The PDK used here is IHP SG13G2 with a modified .lib file: the timing, capacitance and power values were changed, while the .lef, .gds and wire RC files are unchanged. All results below are for the modified .lib, and differ from what the original PDK gives.

[config.mk]
export PLATFORM = ihp-sg13g2
export DESIGN_NAME = motion_profile_calc
export DESIGN_NICKNAME = d
export VERILOG_FILES = /design/src/rtl/motion_profile_calc.sv
export SDC_FILE = /design/constraint.sdc
export NUM_CORES = 2
export LEC_CHECK = 0
export CAP_MARGIN = 20
export CORE_ASPECT_RATIO = 0.8
export CORE_MARGIN = 24
export CORE_UTILIZATION = 55
export CTS_CLUSTER_SIZE = 8
export DETAILED_ROUTE_END_ITERATION = 6
export DONT_BUFFER_PORTS = 1
export GPL_ROUTABILITY_DRIVEN = 0
export GPL_TIMING_DRIVEN = 0
export LIB_FILES = /design/modified/sg13g2_stdcell_typ_1p20V_25C.lib
export PLACE_DENSITY = 0.72
export SKIP_CTS_REPAIR_TIMING = 1
export SYNTH_ARGS = -nofsm -noshare
export SYNTH_HDL_FRONTEND = slang
export SYNTH_SLANG_ARGS = --single-unit
[constraint.sdc]
create_clock -name clk -period 3.6 [get_ports clk]
set_input_delay 0.18 -clock clk [delete_from_list [all_inputs] [get_ports clk]]
set_output_delay 0.18 -clock clk [all_outputs]
set_load 0.05 [all_outputs]
[src/rtl/motion_profile_calc.sv]
// Single-axis stepper motion profile calculator: classifies a move request, then runs a
// shared restoring divider and shift-add multiplier to derive accel/cruise timing.
module motion_profile_calc #(
  parameter int W = 32
) (
  input  logic         clk,
  input  logic         reset_n,
  input  logic         start,
  input  logic         const_speed,
  input  logic [W-1:0] steps,
  input  logic [W-1:0] max_acc_steps,
  input  logic [W-1:0] start_period,
  input  logic [W-1:0] min_period,
  input  logic [W-1:0] const_period,
  output logic         busy,
  output logic         done,
  output logic         err,
  output logic [W-1:0] accel_steps,
  output logic [W-1:0] first_period,
  output logic [W-1:0] cruise_period,
  output logic [W-1:0] per_step
);

  localparam int CW = (W > 1) ? $clog2(W) : 1;

  typedef enum logic [2:0] {
    S_IDLE, S_CLASSIFY, S_DIV, S_MUL, S_FIX, S_DONE
  } state_t;

  state_t          r_state;
  logic            r_busy, r_done, r_err;
  logic [W-1:0]    r_accel, r_first, r_cruise, r_per;
  logic [W-1:0]    r_steps, r_max, r_sp, r_mp, r_cp;
  logic            r_cs, r_trap;
  logic [CW-1:0]   r_cnt;
  logic [W-1:0]    r_rem, r_quo;
  logic [2*W-1:0]  r_mcand, r_prod;
  logic [W-1:0]    r_mplier;
  logic [W-1:0]    r_w_accel, r_w_first, r_w_cruise, r_w_per;

  // Divider step: the dividend shifts out of r_quo's top while quotient bits enter below.
  logic [W:0]      w_trial, w_diff;
  logic            w_ge;
  logic [W-1:0]    w_rem_next, w_quo_next;
  logic [2*W-1:0]  w_prod_next;
  logic [W-1:0]    w_span, w_half, w_tri_accel, w_cruise_tri, w_p_low;
  logic            w_trap, w_err_cond;

  assign w_trial     = {r_rem, r_quo[W-1]};
  assign w_diff      = w_trial - {1'b0, r_max};
  assign w_ge        = (w_trial >= {1'b0, r_max});
  assign w_rem_next  = w_ge ? w_diff[W-1:0] : w_trial[W-1:0];
  assign w_quo_next  = {r_quo[W-2:0], w_ge};

  assign w_prod_next = r_prod + (r_mplier[0] ? r_mcand : '0);
  assign w_p_low     = w_prod_next[W-1:0];

  assign w_span      = r_sp - r_mp;
  assign w_half      = r_steps >> 1;
  assign w_tri_accel = (w_half == '0) ? {{(W-1){1'b0}}, 1'b1} : w_half;
  assign w_cruise_tri = (w_prod_next > {{W{1'b0}}, w_span}) ? r_mp : (r_sp - w_p_low);

  // Widened compare so 2*max_acc_steps+2 cannot wrap.
  assign w_trap     = ({2'b00, r_steps} >= (({2'b00, r_max}) << 1) + (W+2)'(2));
  assign w_err_cond = (r_max == '0) || (r_sp < r_mp);

  // NOTE: sequential state uses non-blocking assignments only; the synchronous reset
  // clears every register, including datapath, so an aborted move leaves no residue.
  always_ff @(posedge clk) begin
    if (!reset_n) begin
      r_state    <= S_IDLE;
      r_busy     <= 1'b0;
      r_done     <= 1'b0;
      r_err      <= 1'b0;
      r_accel    <= '0;
      r_first    <= '0;
      r_cruise   <= '0;
      r_per      <= '0;
      r_steps    <= '0;
      r_max      <= '0;
      r_sp       <= '0;
      r_mp       <= '0;
      r_cp       <= '0;
      r_cs       <= 1'b0;
      r_trap     <= 1'b0;
      r_cnt      <= '0;
      r_rem      <= '0;
      r_quo      <= '0;
      r_mcand    <= '0;
      r_prod     <= '0;
      r_mplier   <= '0;
      r_w_accel  <= '0;
      r_w_first  <= '0;
      r_w_cruise <= '0;
      r_w_per    <= '0;
    end else begin
      r_done <= 1'b0;
      case (r_state)
        S_IDLE: begin
          if (start) begin
            r_steps <= steps;
            r_max   <= max_acc_steps;
            r_sp    <= start_period;
            r_mp    <= min_period;
            r_cp    <= const_period;
            r_cs    <= const_speed;
            r_err   <= 1'b0;
            r_busy  <= 1'b1;
            r_state <= S_CLASSIFY;
          end
        end

        S_CLASSIFY: begin
          if (r_steps == '0) begin
            r_accel  <= '0;
            r_first  <= '0;
            r_cruise <= '0;
            r_per    <= '0;
            r_done   <= 1'b1;
            r_state  <= S_DONE;
          end else if (r_cs) begin
            r_accel  <= '0;
            r_first  <= r_cp;
            r_cruise <= r_cp;
            r_per    <= '0;
            r_done   <= 1'b1;
            r_state  <= S_DONE;
          end else if (w_err_cond) begin
            r_accel  <= '0;
            r_first  <= r_sp;
            r_cruise <= r_sp;
            r_per    <= '0;
            r_err    <= 1'b1;
            r_done   <= 1'b1;
            r_state  <= S_DONE;
          end else begin
            r_rem   <= '0;
            r_quo   <= w_span;
            r_cnt   <= '0;
            r_trap  <= w_trap;
            r_state <= S_DIV;
          end
        end

        S_DIV: begin
          r_rem <= w_rem_next;
          r_quo <= w_quo_next;
          r_cnt <= r_cnt + 1'b1;
          if (r_cnt == CW'(W-1)) begin
            r_w_first <= r_sp;
            r_w_per   <= w_quo_next;
            if (r_trap) begin
              r_w_accel  <= r_max;
              r_w_cruise <= r_mp;
              r_state    <= S_FIX;
            end else begin
              r_w_accel <= w_tri_accel;
              r_mcand   <= {{W{1'b0}}, w_quo_next};
              r_mplier  <= w_tri_accel;
              r_prod    <= '0;
              r_cnt     <= '0;
              r_state   <= S_MUL;
            end
          end
        end

        S_MUL: begin
          r_prod   <= w_prod_next;
          r_mcand  <= r_mcand << 1;
          r_mplier <= r_mplier >> 1;
          r_cnt    <= r_cnt + 1'b1;
          if (r_cnt == CW'(W-1)) begin
            r_w_cruise <= w_cruise_tri;
            r_state    <= S_FIX;
          end
        end

        S_FIX: begin
          r_accel  <= r_w_accel;
          r_first  <= r_w_first;
          r_cruise <= r_w_cruise;
          // A zero decrement would never reach cruise; force at least one tick per step.
          r_per    <= ((r_w_per == '0) && (r_w_first != r_w_cruise)) ?
                      {{(W-1){1'b0}}, 1'b1} : r_w_per;
          r_done   <= 1'b1;
          r_state  <= S_DONE;
        end

        S_DONE: begin
          r_busy  <= 1'b0;
          r_state <= S_IDLE;
        end

        default: begin
          r_busy  <= 1'b0;
          r_state <= S_IDLE;
        end
      endcase
    end
  end

  assign busy          = r_busy;
  assign done          = r_done;
  assign err           = r_err;
  assign accel_steps   = r_accel;
  assign first_period  = r_first;
  assign cruise_period = r_cruise;
  assign per_step      = r_per;

endmodule

[ihp-sg13g2_excerpts/config.mk]
# Excerpt of ihp-sg13g2/config.mk
# A value set with ?= is a default, which the design's own settings replace.
export DONT_USE_CELLS += \
sg13g2_lgcp_1 \
sg13g2_sighold \
sg13g2_slgcp_1 \
sg13g2_dfrbp_2
export CORE_MARGIN ?= 17.5
export PLACE_DENSITY ?= 0.65
export MIN_ROUTING_LAYER    ?= Metal2
export MAX_ROUTING_LAYER    ?= Metal5
[ihp-sg13g2_excerpts/tech.lef]
# Excerpt of ihp-sg13g2/lef/sg13g2_tech.lef
LAYER Metal1
  TYPE ROUTING ;
  DIRECTION HORIZONTAL ;
  PITCH 0.42 ;
  WIDTH 0.16 ;
END Metal1
LAYER Metal2
  TYPE ROUTING ;
  DIRECTION VERTICAL ;
  PITCH 0.48 ;
  WIDTH 0.20 ;
END Metal2
LAYER Metal3
  TYPE ROUTING ;
  DIRECTION HORIZONTAL ;
  PITCH 0.42 ;
  WIDTH 0.20 ;
END Metal3
LAYER Metal4
  TYPE ROUTING ;
  DIRECTION VERTICAL ;
  PITCH 0.48 ;
  WIDTH 0.20 ;
END Metal4
LAYER Metal5
  TYPE ROUTING ;
  DIRECTION HORIZONTAL ;
  PITCH 0.42 ;
  WIDTH 0.20 ;
END Metal5
# Excerpt of ihp-sg13g2/lef/sg13g2_stdcell.lef
SITE CoreSite
  CLASS CORE ;
  SIZE 0.48 BY 3.78 ;
END CoreSite
[ihp-sg13g2_excerpts/setRC.tcl]
# Excerpt of ihp-sg13g2/setRC.tcl
# kohm/um and pF/um, for estimates until the routed wires are extracted.
set_layer_rc -layer Metal2 -resistance 2.53519E-03 -capacitance 1.69121E-04
set_layer_rc -layer Metal3 -resistance 1.54329E-03 -capacitance 1.82832E-04
set_layer_rc -layer Metal4 -resistance 6.31424E-04 -capacitance 1.66454E-04
set_layer_rc -layer Metal5 -resistance 6.84051E-04 -capacitance 8.57431E-05
set_wire_rc -signal -resistance 2.07259E-03 -capacitance 1.73072E-04
set_wire_rc -clock -resistance 2.48603E-03 -capacitance 1.44812E-04
[ihp-sg13g2_excerpts/modified/cells.lib]
/* modified .lib (not the original values) */
/* An excerpt, not the whole library; the values are the modified ones that the flow read. Cells:
   for some kinds of gate, the type with the most total area after synthesis. It also covers part of
   the worst setup path after layout. Some of that path's arcs have their delay table, with only the
   index points near the path's slews and loads. Where several tables fit an arc's edges, the
   slowest sets its delay; tables that set no delay on this path are left out. The other tables are
   samples, cut to their first index points. Everything else is left out. */
/* /design/modified/sg13g2_stdcell_typ_1p20V_25C.lib (modified) */
library (sg13g2_stdcell_typ_1p20V_25C) {
  delay_model : table_lookup;
  capacitive_load_unit (1,pf);
  leakage_power_unit : "1pW";
  time_unit : "1ns";
  voltage_unit : "1V";
  nom_voltage : 1.2;
  power_lut_template (POWER_7x7ds1) {
    variable_1 : input_transition_time;
    variable_2 : total_output_net_capacitance;
  }
  lu_table_template (TIMING_DELAY_7x7ds1) {
    variable_1 : input_net_transition;
    variable_2 : total_output_net_capacitance;
  }
  power_lut_template (passive_POWER_7x1ds1) {
    variable_1 : input_transition_time;
  }
  cell (sg13g2_a21oi_1) {
    area : 9.072;
    cell_leakage_power : 123.635;
    pin (Y) {
      direction : "output";
      function : "!((A1*A2)+B1)";
      max_capacitance : 0.3;
    }
    pin (A1) {
      direction : "input";
      capacitance : 0.00340573;
    }
    pin (A2) {
      direction : "input";
      capacitance : 0.00344592;
    }
    pin (B1) {
      direction : "input";
      capacitance : 0.00325247;
    }
  }
  cell (sg13g2_a22oi_1) {
    area : 10.8486;
    pin (Y) {
      direction : "output";
      function : "!((A1*A2)+(B1*B2))";
      max_capacitance : 0.3;
      timing () {
        related_pin : "A1";
        timing_sense : negative_unate;
        timing_type : combinational;
        when : "(A2 * B1)";
        cell_rise (TIMING_DELAY_7x7ds1) {
          index_1 ("0.0186, 0.0966");
          index_2 ("0.001, 0.0234");
          values ( \
            "0.0465048, 0.159573", \
            "0.0705441, 0.188216" \
          );
        }
      }
    }
    pin (A1) {
      direction : "input";
      capacitance : 0.00350708;
    }
    pin (A2) {
      direction : "input";
      capacitance : 0.00349813;
    }
    pin (B1) {
      direction : "input";
      capacitance : 0.00343279;
    }
    pin (B2) {
      direction : "input";
      capacitance : 0.00340739;
    }
  }
  cell (sg13g2_and2_1) {
    area : 9.072;
    cell_leakage_power : 282.101;
    pin (X) {
      direction : "output";
      function : "(A*B)";
      max_capacitance : 0.3;
      timing () {
        related_pin : "A";
        timing_sense : positive_unate;
        timing_type : combinational;
        cell_rise (TIMING_DELAY_7x7ds1) {
          index_1 ("0.0186, 0.0966, 0.174");
          index_2 ("0.001, 0.0234, 0.039");
          values ( \
            "0.0662975, 0.135082, 0.178785", \
            "0.0984872, 0.168245, 0.211872", \
            "0.119611, 0.190195, 0.234048" \
          );
        }
      }
    }
    pin (A) {
      direction : "input";
      capacitance : 0.00236458;
    }
    pin (B) {
      direction : "input";
      capacitance : 0.00235859;
    }
  }
  cell (sg13g2_buf_1) {
    area : 7.2576;
    cell_leakage_power : 120.246;
    pin (X) {
      direction : "output";
      function : "A";
      max_capacitance : 0.3;
      internal_power () {
        related_pin : "A";
        rise_power (POWER_7x7ds1) {
          index_1 ("0.0186, 0.0966");
          index_2 ("0.001, 0.0234");
          values ( \
            "0.0101145, 0.0108402", \
            "0.0096342, 0.010229" \
          );
        }
      }
    }
    pin (A) {
      direction : "input";
      capacitance : 0.00185598;
    }
  }
  cell (sg13g2_buf_16) {
    area : 45.36;
    pin (X) {
      direction : "output";
      function : "A";
      max_capacitance : 4.8;
      timing () {
        related_pin : "A";
        timing_sense : positive_unate;
        timing_type : combinational;
        cell_rise (TIMING_DELAY_7x7ds1) {
          index_1 ("0.0186, 0.0966");
          index_2 ("0.001, 0.3744");
          values ( \
            "0.0380593, 0.0883606", \
            "0.0636548, 0.114768" \
          );
        }
      }
    }
    pin (A) {
      direction : "input";
      capacitance : 0.0139809;
    }
  }
  cell (sg13g2_buf_8) {
    area : 23.5872;
    pin (X) {
      direction : "output";
      function : "A";
      max_capacitance : 2.4;
      timing () {
        related_pin : "A";
        timing_sense : positive_unate;
        timing_type : combinational;
        cell_rise (TIMING_DELAY_7x7ds1) {
          index_1 ("0.0186, 0.0966");
          index_2 ("0.001, 0.1872");
          values ( \
            "0.0379919, 0.0875235", \
            "0.0637014, 0.114033" \
          );
        }
      }
    }
    pin (A) {
      direction : "input";
      capacitance : 0.00702394;
    }
  }
  cell (sg13g2_dfrbpq_1) {
    area : 48.9888;
    cell_leakage_power : 719.828;
    pin (Q) {
      direction : "output";
      function : "IQ";
      max_capacitance : 0.3;
    }
    pin (CLK) {
      direction : "input";
      capacitance : 0.00293586;
      internal_power () {
        rise_power (passive_POWER_7x1ds1) {
          index_1 ("0.0186, 0.0966");
          values ( \
            "0.0157969, 0.0152445" \
          );
        }
      }
    }
    pin (D) {
      direction : "input";
      capacitance : 0.0015048;
    }
    pin (RESET_B) {
      direction : "input";
      capacitance : 0.00539186;
    }
    ff (IQ,IQN) {
      clear : "RESET_B'";
      clocked_on : "CLK";
      next_state : "D";
    }
  }
  cell (sg13g2_dfrbpq_2) {
    area : 50.8032;
    pin (Q) {
      direction : "output";
      function : "IQ";
      max_capacitance : 0.6;
      timing () {
        related_pin : "CLK";
        timing_sense : non_unate;
        timing_type : rising_edge;
        cell_rise (TIMING_DELAY_7x7ds1) {
          index_1 ("0.0186, 0.0966, 0.174");
          index_2 ("0.001, 0.0468, 0.078");
          values ( \
            "0.149056, 0.212928, 0.251696", \
            "0.182475, 0.246339, 0.285077", \
            "0.205336, 0.269186, 0.307887" \
          );
        }
      }
    }
    pin (CLK) {
      direction : "input";
      capacitance : 0.0029458;
    }
    pin (D) {
      direction : "input";
      capacitance : 0.00150868;
    }
    pin (RESET_B) {
      direction : "input";
      capacitance : 0.00543856;
    }
    ff (IQ,IQN) {
      clear : "RESET_B'";
      clocked_on : "CLK";
      next_state : "D";
    }
  }
  cell (sg13g2_inv_1) {
    area : 5.4432;
    cell_leakage_power : 78.124;
    pin (Y) {
      direction : "output";
      function : "!(A)";
      max_capacitance : 0.3;
      timing () {
        related_pin : "A";
        timing_sense : negative_unate;
        timing_type : combinational;
        cell_rise (TIMING_DELAY_7x7ds1) {
          index_1 ("0.0186, 0.0966, 0.174");
          index_2 ("0.001, 0.0234");
          values ( \
            "0.0220042, 0.0908397", \
            "0.0426217, 0.136296", \
            "0.0529215, 0.172302" \
          );
        }
      }
    }
    pin (A) {
      direction : "input";
      capacitance : 0.00298215;
    }
  }
  cell (sg13g2_mux2_1) {
    area : 18.144;
    cell_leakage_power : 465.581;
    pin (X) {
      direction : "output";
      function : "(!S*A0)+(S*A1)";
      max_capacitance : 0.3;
      timing () {
        related_pin : "A0";
        timing_sense : positive_unate;
        timing_type : combinational;
        cell_rise (TIMING_DELAY_7x7ds1) {
          index_1 ("0.0186, 0.0966");
          index_2 ("0.001, 0.0234, 0.039");
          values ( \
            "0.0544337, 0.103091, 0.133675", \
            "0.0789026, 0.127789, 0.15844" \
          );
        }
      }
    }
    pin (A0) {
      direction : "input";
      capacitance : 0.00241908;
    }
    pin (A1) {
      direction : "input";
      capacitance : 0.00250961;
    }
    pin (S) {
      direction : "input";
      capacitance : 0.00439377;
    }
  }
  cell (sg13g2_nand2_1) {
    area : 7.2576;
    cell_leakage_power : 95.0574;
    pin (Y) {
      direction : "output";
      function : "!(A*B)";
      max_capacitance : 0.3;
      timing () {
        related_pin : "A";
        timing_sense : negative_unate;
        timing_type : combinational;
        cell_rise (TIMING_DELAY_7x7ds1) {
          index_1 ("0.0186, 0.0966, 0.174");
          index_2 ("0.001, 0.0234");
          values ( \
            "0.025217, 0.0964149", \
            "0.0485132, 0.143759", \
            "0.060139, 0.181272" \
          );
        }
      }
    }
    pin (A) {
      direction : "input";
      capacitance : 0.00294365;
    }
    pin (B) {
      direction : "input";
      capacitance : 0.00303768;
    }
  }
  cell (sg13g2_nor2_1) {
    area : 7.2576;
    cell_leakage_power : 113.605;
    pin (Y) {
      direction : "output";
      function : "!(A+B)";
      max_capacitance : 0.3;
    }
    pin (A) {
      direction : "input";
      capacitance : 0.00255417;
    }
    pin (B) {
      direction : "input";
      capacitance : 0.00245201;
    }
  }
  cell (sg13g2_nor2_2) {
    area : 10.8864;
    pin (Y) {
      direction : "output";
      function : "!(A+B)";
      max_capacitance : 0.3;
      timing () {
        related_pin : "B";
        timing_sense : negative_unate;
        timing_type : combinational;
        cell_fall (TIMING_DELAY_7x7ds1) {
          index_1 ("0.0186, 0.0966, 0.174");
          index_2 ("0.001, 0.0234, 0.039");
          values ( \
            "0.0187692, 0.0452299, 0.0618022", \
            "0.0367016, 0.0826973, 0.103968", \
            "0.0461527, 0.107221, 0.134429" \
          );
        }
      }
    }
    pin (A) {
      direction : "input";
      capacitance : 0.00487479;
    }
    pin (B) {
      direction : "input";
      capacitance : 0.00470763;
    }
  }
  cell (sg13g2_o21ai_1) {
    area : 9.072;
    cell_leakage_power : 138.038;
    pin (Y) {
      direction : "output";
      function : "!((A1+A2)*B1)";
      max_capacitance : 0.3;
      timing () {
        related_pin : "A2";
        timing_sense : negative_unate;
        timing_type : combinational;
        cell_fall (TIMING_DELAY_7x7ds1) {
          index_1 ("0.0186, 0.0966, 0.174");
          index_2 ("0.001, 0.0234, 0.039");
          values ( \
            "0.0361766, 0.122979, 0.182031", \
            "0.0575604, 0.155242, 0.215056", \
            "0.0692496, 0.18184, 0.24449" \
          );
        }
      }
      internal_power () {
        related_pin : "B1";
        rise_power (POWER_7x7ds1) {
          index_1 ("0.0186, 0.0966, 0.174");
          index_2 ("0.001, 0.0234");
          values ( \
            "0.00205411, 0.00267701", \
            "0.00186809, 0.00239073", \
            "0.00204793, 0.00221528" \
          );
        }
      }
    }
    pin (A1) {
      direction : "input";
      capacitance : 0.00296696;
    }
    pin (A2) {
      direction : "input";
      capacitance : 0.00293973;
    }
    pin (B1) {
      direction : "input";
      capacitance : 0.00282447;
    }
  }
  cell (sg13g2_or2_1) {
    area : 9.072;
    cell_leakage_power : 136.725;
    pin (X) {
      direction : "output";
      function : "(A+B)";
      max_capacitance : 0.3;
      timing () {
        related_pin : "A";
        timing_sense : positive_unate;
        timing_type : combinational;
        cell_rise (TIMING_DELAY_7x7ds1) {
          index_1 ("0.0186, 0.0966, 0.174");
          index_2 ("0.001, 0.0234");
          values ( \
            "0.0479117, 0.10399", \
            "0.0795008, 0.136024", \
            "0.0998725, 0.157134" \
          );
        }
      }
    }
    pin (A) {
      direction : "input";
      capacitance : 0.00237;
    }
    pin (B) {
      direction : "input";
      capacitance : 0.00220524;
    }
  }
  cell (sg13g2_tiehi) {
    area : 7.2576;
    cell_leakage_power : 65.6147;
    pin (L_HI) {
      direction : "output";
      function : "1";
    }
  }
  cell (sg13g2_xnor2_1) {
    area : 14.5152;
    cell_leakage_power : 257.092;
    pin (Y) {
      direction : "output";
      function : "!(A^B)";
      max_capacitance : 0.3;
      timing () {
        related_pin : "A";
        timing_sense : non_unate;
        timing_type : combinational;
        cell_rise (TIMING_DELAY_7x7ds1) {
          index_1 ("0.0186, 0.0966");
          index_2 ("0.001, 0.0234");
          values ( \
            "0.055484, 0.190143", \
            "0.0835766, 0.222955" \
          );
        }
      }
    }
    pin (A) {
      direction : "input";
      capacitance : 0.00528448;
    }
    pin (B) {
      direction : "input";
      capacitance : 0.00478301;
    }
  }
}
The following results are with the modified .lib, not the original.
# Word level (Yosys, flattened, before mapping)
# Index checks and enable logic that the tools add are counted.
word_totals:
  regBits: 653
  inputBits: 164
  out_inout_bits: 131
  word_cells: 141
classes:
  addsub: 6
  n_lt_le_gt_ge: 4
  n_eq_ne: 16
  n_mux: 62
  n_bitwise: 4
  n_reduce_logical: 24
ops:
  columns: ["op", "count"]
  rows:
  - ["32-bit 2-to-1 mux", 21]
  - ["32-bit case mux with 2 select lines", 8]
  - ["64-bit 2-to-1 mux", 5]
  - ["64-bit case mux with 2 select lines", 2]
  - ["32-bit logical NOT", 4]
  - ["32-bit subtractor", 3]
  - ["64-bit adder", 1]
  - ["64-bit by 32-bit > comparator with 1-bit output", 1]
  - ["33-bit by 2-bit adder with 34-bit output (second input constant)", 1]
  - ["32-bit by 34-bit >= comparator with 1-bit output", 1]
  - ["33-bit by 32-bit >= comparator with 1-bit output", 1]
  - ["32-bit less-than comparator", 1]
  - ["32-bit != test", 1]
  - ["31-bit 2-to-1 mux", 1]
  - ["5-bit 2-to-1 mux", 5]
  - ["3-bit 2-to-1 mux", 7]
  - ["2-bit != test (second input constant)", 9]
  - ["4-bit AND reduction", 4]
  - ["3-bit case mux with 5 select lines", 1]
  - ["5-bit case mux with 3 select lines", 1]
  - ["1-bit 2-to-1 mux", 8]
  - ["2-bit AND reduction", 4]
  - ["2-bit nonzero test", 4]
  - ["3-bit by 2-bit equality test with 1-bit output (second input constant)", 2]
  - ["other kinds (14)", 20]

# Depth between registers and ports, before layout
logic_depth:
  ltp_word: 6
  mapped_depth: 34
  ltp_nobuf: 21

# Worst setup path before layout
# Ideal clock, no wire load.
synth_path:
  path_kind: "register to register"
  start: "register r_mcand[0]"
  end: "register r_w_cruise[31]"
  setup_ns: 0.112
  arrival_time_ns: 2.820
  required_ns: 3.488
  slack_ns: 0.668
  path_stages_with_launch: 32
  path_buffers: 11
  period_less_slack_ns: 2.932
  cell_sequence: "dfrbpq_1 > buf_16 > and3_1 > buf_2 > a221oi_1 > buf_4 > o21ai_1 > buf_2 > and3_1 > buf_4 > a221oi_1 > buf_4 > o21ai_1 > buf_4 > a21oi_2 > o21ai_1 > buf_8 > nand3_1 > o21ai_1 > xor2_1 > xnor2_1 > nor4_1 > and3_1 > nand4_1 > or4_1 > nor4_2 > buf_8 > nand2_2 > buf_8 > buf_8 > or4_1 > o21ai_1"
synth_via:
  elab_chain_len: 6
  word_cells_on_any_way: 7
  cone_classes: "2 x add/sub; 1 x order compare; 4 x mux"
synth_lines:
  columns: ["element", "line", "source"]
  rows:
  - ["start: declaration", "37", "logic [2*W-1:0] r_mcand, r_prod;"]
  - ["start signal: assignment", "158", "r_mcand <= {{W{1'b0}}, w_quo_next};"]
  - ["start signal: assignment", "169", "r_mcand <= r_mcand << 1;"]
  - ["64-bit 2-to-1 mux (*)", "55", "assign w_prod_next = r_prod + (r_mplier[0] ? r_mcand : '0);"]
  - ["64-bit adder (*)", "55", null]
  - ["64-bit by 32-bit > comparator with 1-bit output / 32-bit subtractor (equally long branches)", "61", "assign w_cruise_tri = (w_prod_next > {{W{1'b0}}, w_span}) ? r_mp : (r_sp - w_p_low);"]
  - ["32-bit 2-to-1 mux (*)", "61", null]
  - ["32-bit 2-to-1 mux (*)", "172", "if (r_cnt == CW'(W-1)) begin"]
  - ["32-bit case mux with 2 select lines (*)", "98", "case (r_state)"]
  - ["end signal: assignment", "154", "r_w_cruise <= r_mp;"]
  - ["end signal: assignment", "173", "r_w_cruise <= w_cruise_tri;"]
  - ["end: declaration", "39", "logic [W-1:0] r_w_accel, r_w_first, r_w_cruise, r_w_per;"]
# Every way passes the cells marked *; elsewhere a longest branch is shown, timed or not. The select of a mux whose other input is x is not followed.
# A chain may end at the register's enable or synchronous reset.

# Worst setup path in the final report
layout_path:
  start: "register r_mplier[0]"
  end: "register r_prod[58]"
layout_via:
  elab_chain_len: 3
layout_lines:
  columns: ["element", "line", "source"]
  rows:
  - ["start: declaration", "38", "logic [W-1:0] r_mplier;"]
  - ["start signal: assignment", "159", "r_mplier <= w_tri_accel;"]
  - ["start signal: assignment", "170", "r_mplier <= r_mplier >> 1;"]
  - ["64-bit 2-to-1 mux", "55", null]
  - ["64-bit adder", "55", null]
  - ["64-bit case mux with 2 select lines", "98", null]
  - ["end signal: assignment", "168", "r_prod <= w_prod_next;"]
  - ["end: declaration", "37", null]
# Every way passes these cells.

# Cells and area after synthesis, for the excerpt's cell types
synth_cell_usage:
  columns: ["lib_cell", "count", "total_area_um2"]
  rows:
  - ["dfrbpq_1", 652, 31940.7]
  - ["o21ai_1", 578, 5243.6]
  - ["buf_1", 662, 4804.5]
  - ["nand2_1", 595, 4318.3]
  - ["a21oi_1", 445, 4037.0]
  - ["mux2_1", 200, 3628.8]
  - ["nor2_1", 462, 3353.0]
  - ["and2_1", 367, 3329.4]
  - ["xnor2_1", 219, 3178.8]
  - ["a22oi_1", 209, 2267.4]
  - ["inv_1", 150, 816.5]
  - ["or2_1", 50, 453.6]
  - ["buf_8", 19, 448.2]
  - ["buf_16", 4, 181.4]
  - ["nor2_2", 4, 43.5]
  - ["tiehi", 1, 7.3]
  - ["other types (23)", 1398, 15384.3]
  - ["total", 6015, 83436.4]

# Worst setup path after layout, arc by arc
# With extracted wires. A load is pins plus wire; the timer also models wire resistance, so a delay can differ from the table's value at that load.
layout_path_start:
  path_kind: "register to register"
  launch_clk_at_ns: 0.2112
layout_path_arcs:
  columns: ["lib_cell", "arc", "edge_in_out", "input_wire_delay_ns", "input_slew_ns", "output_load_pF", "cell_delay_ns", "out_arrival_ns"]
  rows:
  - ["dfrbpq_2", "CLK->Q", "rise->rise", 0.0000, 0.0177, 0.0124, 0.1646, 0.3757]
  - ["buf_8", "A->X", "rise->rise", 0.0002, 0.0347, 0.0320, 0.0512, 0.4272]
  - ["buf_16", "A->X", "rise->rise", 0.0011, 0.0198, 0.0299, 0.0423, 0.4706]
  - ["buf_16", "A->X", "rise->rise", 0.0004, 0.0144, 0.0227, 0.0396, 0.5105]
  - ["buf_16", "A->X", "rise->rise", 0.0004, 0.0132, 0.0268, 0.0397, 0.5506]
  - ["buf_16", "A->X", "rise->rise", 0.0004, 0.0138, 0.0226, 0.0393, 0.5903]
  - ["buf_16", "A->X", "rise->rise", 0.0004, 0.0131, 0.0390, 0.0412, 0.6320]
  - ["buf_16", "A->X", "rise->rise", 0.0008, 0.0156, 0.0228, 0.0400, 0.6727]
  - ["buf_16", "A->X", "rise->rise", 0.0004, 0.0132, 0.0476, 0.0421, 0.7152]
  - ["buf_16", "A->X", "rise->rise", 0.0020, 0.0170, 0.0268, 0.0410, 0.7581]
  - ["buf_16", "A->X", "rise->rise", 0.0004, 0.0139, 0.0630, 0.0438, 0.8023]
  - ["buf_16", "A->X", "rise->rise", 0.0041, 0.0203, 0.0226, 0.0415, 0.8478]
  - ["[45 not listed]", null, null, null, null, null, null, null]
  - ["buf_1", "A->X", "rise->rise", 0.0001, 0.0246, 0.0103, 0.0540, 3.8517]
  - ["buf_1", "A->X", "rise->rise", 0.0002, 0.0342, 0.0146, 0.0654, 3.9172]
  - ["buf_1", "A->X", "rise->rise", 0.0003, 0.0459, 0.0072, 0.0541, 3.9716]
  - ["buf_1", "A->X", "rise->rise", 0.0001, 0.0264, 0.0077, 0.0494, 4.0211]
  - ["buf_1", "A->X", "rise->rise", 0.0001, 0.0273, 0.0058, 0.0458, 4.0670]
  - ["buf_1", "A->X", "rise->rise", 0.0001, 0.0223, 0.0051, 0.0430, 4.1101]
  - ["buf_1", "A->X", "rise->rise", 0.0000, 0.0205, 0.0036, 0.0396, 4.1497]
  - ["buf_1", "A->X", "rise->rise", 0.0000, 0.0167, 0.0038, 0.0387, 4.1884]
  - ["buf_1", "A->X", "rise->rise", 0.0000, 0.0169, 0.0067, 0.0446, 4.2331]
  - ["o21ai_1", "A2->Y", "rise->fall", 0.0001, 0.0245, 0.0041, 0.0499, 4.2831]
  - ["a22oi_1", "A1->Y", "fall->rise", 0.0000, 0.0623, 0.0075, 0.0933, 4.3764]
  - ["nor2_2", "B->Y", "rise->fall", 0.0001, 0.0882, 0.0029, 0.0386, 4.4151]
layout_path_end:
  arrival_time_ns: 4.4151
  required_ns: 3.7108
  slack_ns: -0.7042

The following results are with the modified .lib, not the original.
==> impl_results.md <==
- Pins Over Slew Limit: 0
- Req. time, crit path: 3710 ps
- Fmax: 232.3 MHz
- XOR/XNOR Fraction of Synth Area: 0.06089
- Final-report hold violation count: 0
- Failing checks: fanout limit, setup timing
- Clk_skew: 13.96 ps
- Rel. slew slack: 0.7514
- CP Launch Type: register
- Critical Path Sink: r_prod[58]$_SDFFE_PN0P_
- Finished Layout Cells: 7,411
- CTS clock-pin slew for the worst setup and hold paths: 20 ps
- Synth area leader: dfrbpq_1
- Dpl cells: 7,074
- Half-perimeter wire length after detailed placement: 212,600 um
- Die Y: 396.4 um
- CTS Buf Count: 99
- Synthesized area per cell: 13.87 sq um
- Layout cell share with drive strength beyond 1: 0.06114
- # nets final: 7,560
- Total grt overflow: 0
- Fin crit period: 4304 ps
- Largest family of logic cells by synthesized area: simple AND/OR/NAND/NOR gates
- Final setup fails: 33
- Unrepaired setup endpoints after global routing: yes
- Critical path buffers and inverters: 57
- Mux contribution to synthesized area: 0.04349
- Status: finished with violations
- Count leader, synth: buf_1
- PD cells: 377.2 nW/um^2
- Setup WS post-layout: -704.2 ps
- Mapped cell area: 83,440 sq um
- CP Depth: 68
- Critical path type: reg -> reg
- Vias in the first global route: 45,399
- Cell count after synthesis: 6,015
- DRT Pass-1 Iters: 5
- H-tree Lvls: 4
- # rows: 91
- Layout area overhead: 19.09%
- Reg-to-reg startpoint: r_mplier[0]$_SDFFE_PN0P_
- Vias: 48,560
- Clock Latency Late Sink: 220 ps
- LEAKAGE: 4369 nW
- Drt total wl: 263,400 um
- Slowest-stage cell, CP: dfrbpq_2
- Worst-Margin Slew: 623.2 ps
- Core area: 149,800 sq um
- Largest cells by area after synthesis: dfrbpq_1 38%, o21ai_1 6.3%, buf_1 5.8%
- FF-to-FF End: r_prod[58]$_SDFFE_PN0P_
- Hold crit path type: in -> reg
- Io pins: 295
- Ys Warns: 1
- Nature of the critical path endpoint: register
- Sequential fraction of the synthesis area: 0.3828
- Crit-path max FO: 6
- Yosys top cell area share: 0.3828
- # DRC: 0
- DR iter-0 viols: 4,302
- Largest net degree at the start of global routing: 17
- Most frequent cells after synthesis: 662 x buf_1, 652 x dfrbpq_1, 595 x nand2_1
- Final period utilization: 1.196
- IO Port Bufs: 0
- Tap cells: 0
- Simple-gate share of the synthesized area: 0.2434
- Max IR drop VDD: 18.68 mV
- Wirelength per Cell: 35.54 um
- Most used cell, CP: buf_1
- ANT nets after route: 0
- Most common flop cell mapped by yosys: dfrbpq_1
- Deepest clock path buffer count: 3
- CP peak stage delay: 160 ps
- DIE AREA: 191,600 sq um
- Yosys cell types: 39
- CTS tree: done
- Worst reg2reg path depth: 68
- Clock sinks: 652
- Reg2reg setup slack: -700 ps
- Initial core utilization: 0.5572
- Max-fanout violation count: 1
- First-pass GRT wire length: 364,100 um
- Arrival @ worst endpoint: 4420 ps
- Clock root buffer: buf_16
- Top flop regs: r_mcand x64, r_prod x64
- Initial antenna violation count: 2
- CP top delay family: buffers and inverters
- Yosys reg bits: 652
- Vias per cell: 6.552
- Die X: 483.5 um
- Final total power: 0.03748 W
- Worst setup path start: r_mplier[0]$_SDFFE_PN0P_
- MaxCap Viol Count: 0
- Overall routing resource usage: 0.1676
- Compound-Gate Fraction of Synth Area: 0.1740
## power by group
group	total, W	switching, W	internal, W
Sequential	0.0159	0.000315	0.0156
Clock	0.0104	0.00230	0.00809
Combinational	0.0112	0.00609	0.00508
Total	0.0375	0.00871	0.0288
## per-stage QoR
stage | setup TNS (ps) | utilization | hold WS [ps] | setup slack [ps] | cell area [sq um]
6_report | -17090 | 0.6636 | 124.6 | -704.2 | 99370
5_1_grt | -20670 | 0.6635 | 52.80 | -784.5 | 99370
4_1_cts | -177800 | 0.6428 | 46.30 | -3656 | 96270
3_5_place_dp | -176050 | 0.6085 | 266.2 | -3632 | 91130
3_3_place_gp | -21310 | 0.5888 | 260.1 | -797.1 | 88170
2_1_floorplan | 0 | - | 245.8 | 668.2 | 88170
## how the worst min path moves through the flow
stage	slack, ps	depth (start not counted)	to	startpoint
after floorplan	250	2	accel_steps[0]$_SDFFE_PN0P_	r_w_accel[0]$_SDFFE_PN0P_
after global placement	260	2	r_mplier[30]$_SDFFE_PN0P_	r_mplier[30]$_SDFFE_PN0P_
after detailed placement	270	2	r_mplier[30]$_SDFFE_PN0P_	r_mplier[30]$_SDFFE_PN0P_
after CTS	50	2	r_steps[18]$_SDFFE_PN0P_	steps[18]
after global routing	50	2	r_max[23]$_SDFFE_PN0P_	max_acc_steps[23]
final	120	2	r_max[29]$_SDFFE_PN0P_	max_acc_steps[29]
## routing by layer
layer   share of wire  GRT usage  wire length [um]  vias up
Metal1              -          -                 -    22958
Metal2           0.40     0.3445            105500    22415
Metal3           0.49     0.3062            128800     2928
Metal4          0.090    0.01347             23820      259
Metal5          0.020   0.008526              5220        -
## layout by cell type, fill, tap and decap left out, drive strengths merged
| cell | netlist | final |
|---|---|---|
| a21o | 65 | 65 |
| a21oi | 447 | 447 |
| a221oi | 146 | 146 |
| a22oi | 209 | 209 |
| and2 | 367 | 367 |
| and3 | 24 | 24 |
| and4 | 13 | 13 |
| antennanp | 0 | 2 |
| buf | 846 | 1588 |
| dfrbpq | 652 | 652 |
| inv | 153 | 154 |
| mux2 | 200 | 200 |
| nand2 | 606 | 606 |
| nand2b | 122 | 122 |
| nand3 | 248 | 248 |
| nand3b | 14 | 14 |
| nand4 | 53 | 53 |
| nor2 | 466 | 466 |
| nor2b | 146 | 146 |
| nor3 | 155 | 155 |
| nor4 | 61 | 61 |
| o21ai | 578 | 578 |
| or2 | 50 | 50 |
| or3 | 24 | 24 |
| or4 | 19 | 19 |
| tiehi | 1 | 652 |
| xnor2 | 219 | 219 |
| xor2 | 131 | 131 |
## cell type report
type                            count  area, sq um
Clock buffer                      113         5126
Timing Repair Buffer              629         5518
Buffer                            846         7470
Sequential cell                   652        31940
Multi-Input combinational cell   4363        43720
Antenna cell                        2        10.89
Inverter                          153        841.9
Tie cell                          652         4732
Clock inverter                      1        10.89
Fill cell                        7589        50380
## worst reg2reg max path: cells and delay by family (launching register included)
family / cells / stage delay, ps
and+or+nand+nor: 5 / 420
buffers and inverters: 57 / 2940
DFF: 1 / 160
AOI/OAI and AO/OA: 5 / 500
xor gates and xnor gates: 1 / 150
## cell families (layout without fill, tap and decap cells)
group / count (synthesis) / count (layout)
buffers and inverters: 999 / 1742
AO/OA/AOI/OAI: 1445 / 1445
other: 1 / 654
XOR/XNOR: 350 / 350
flip-flops: 652 / 652
AND/OR/NAND/NOR: 2368 / 2368
multiplexers: 200 / 200
Power figures use the tool's default switching activity.
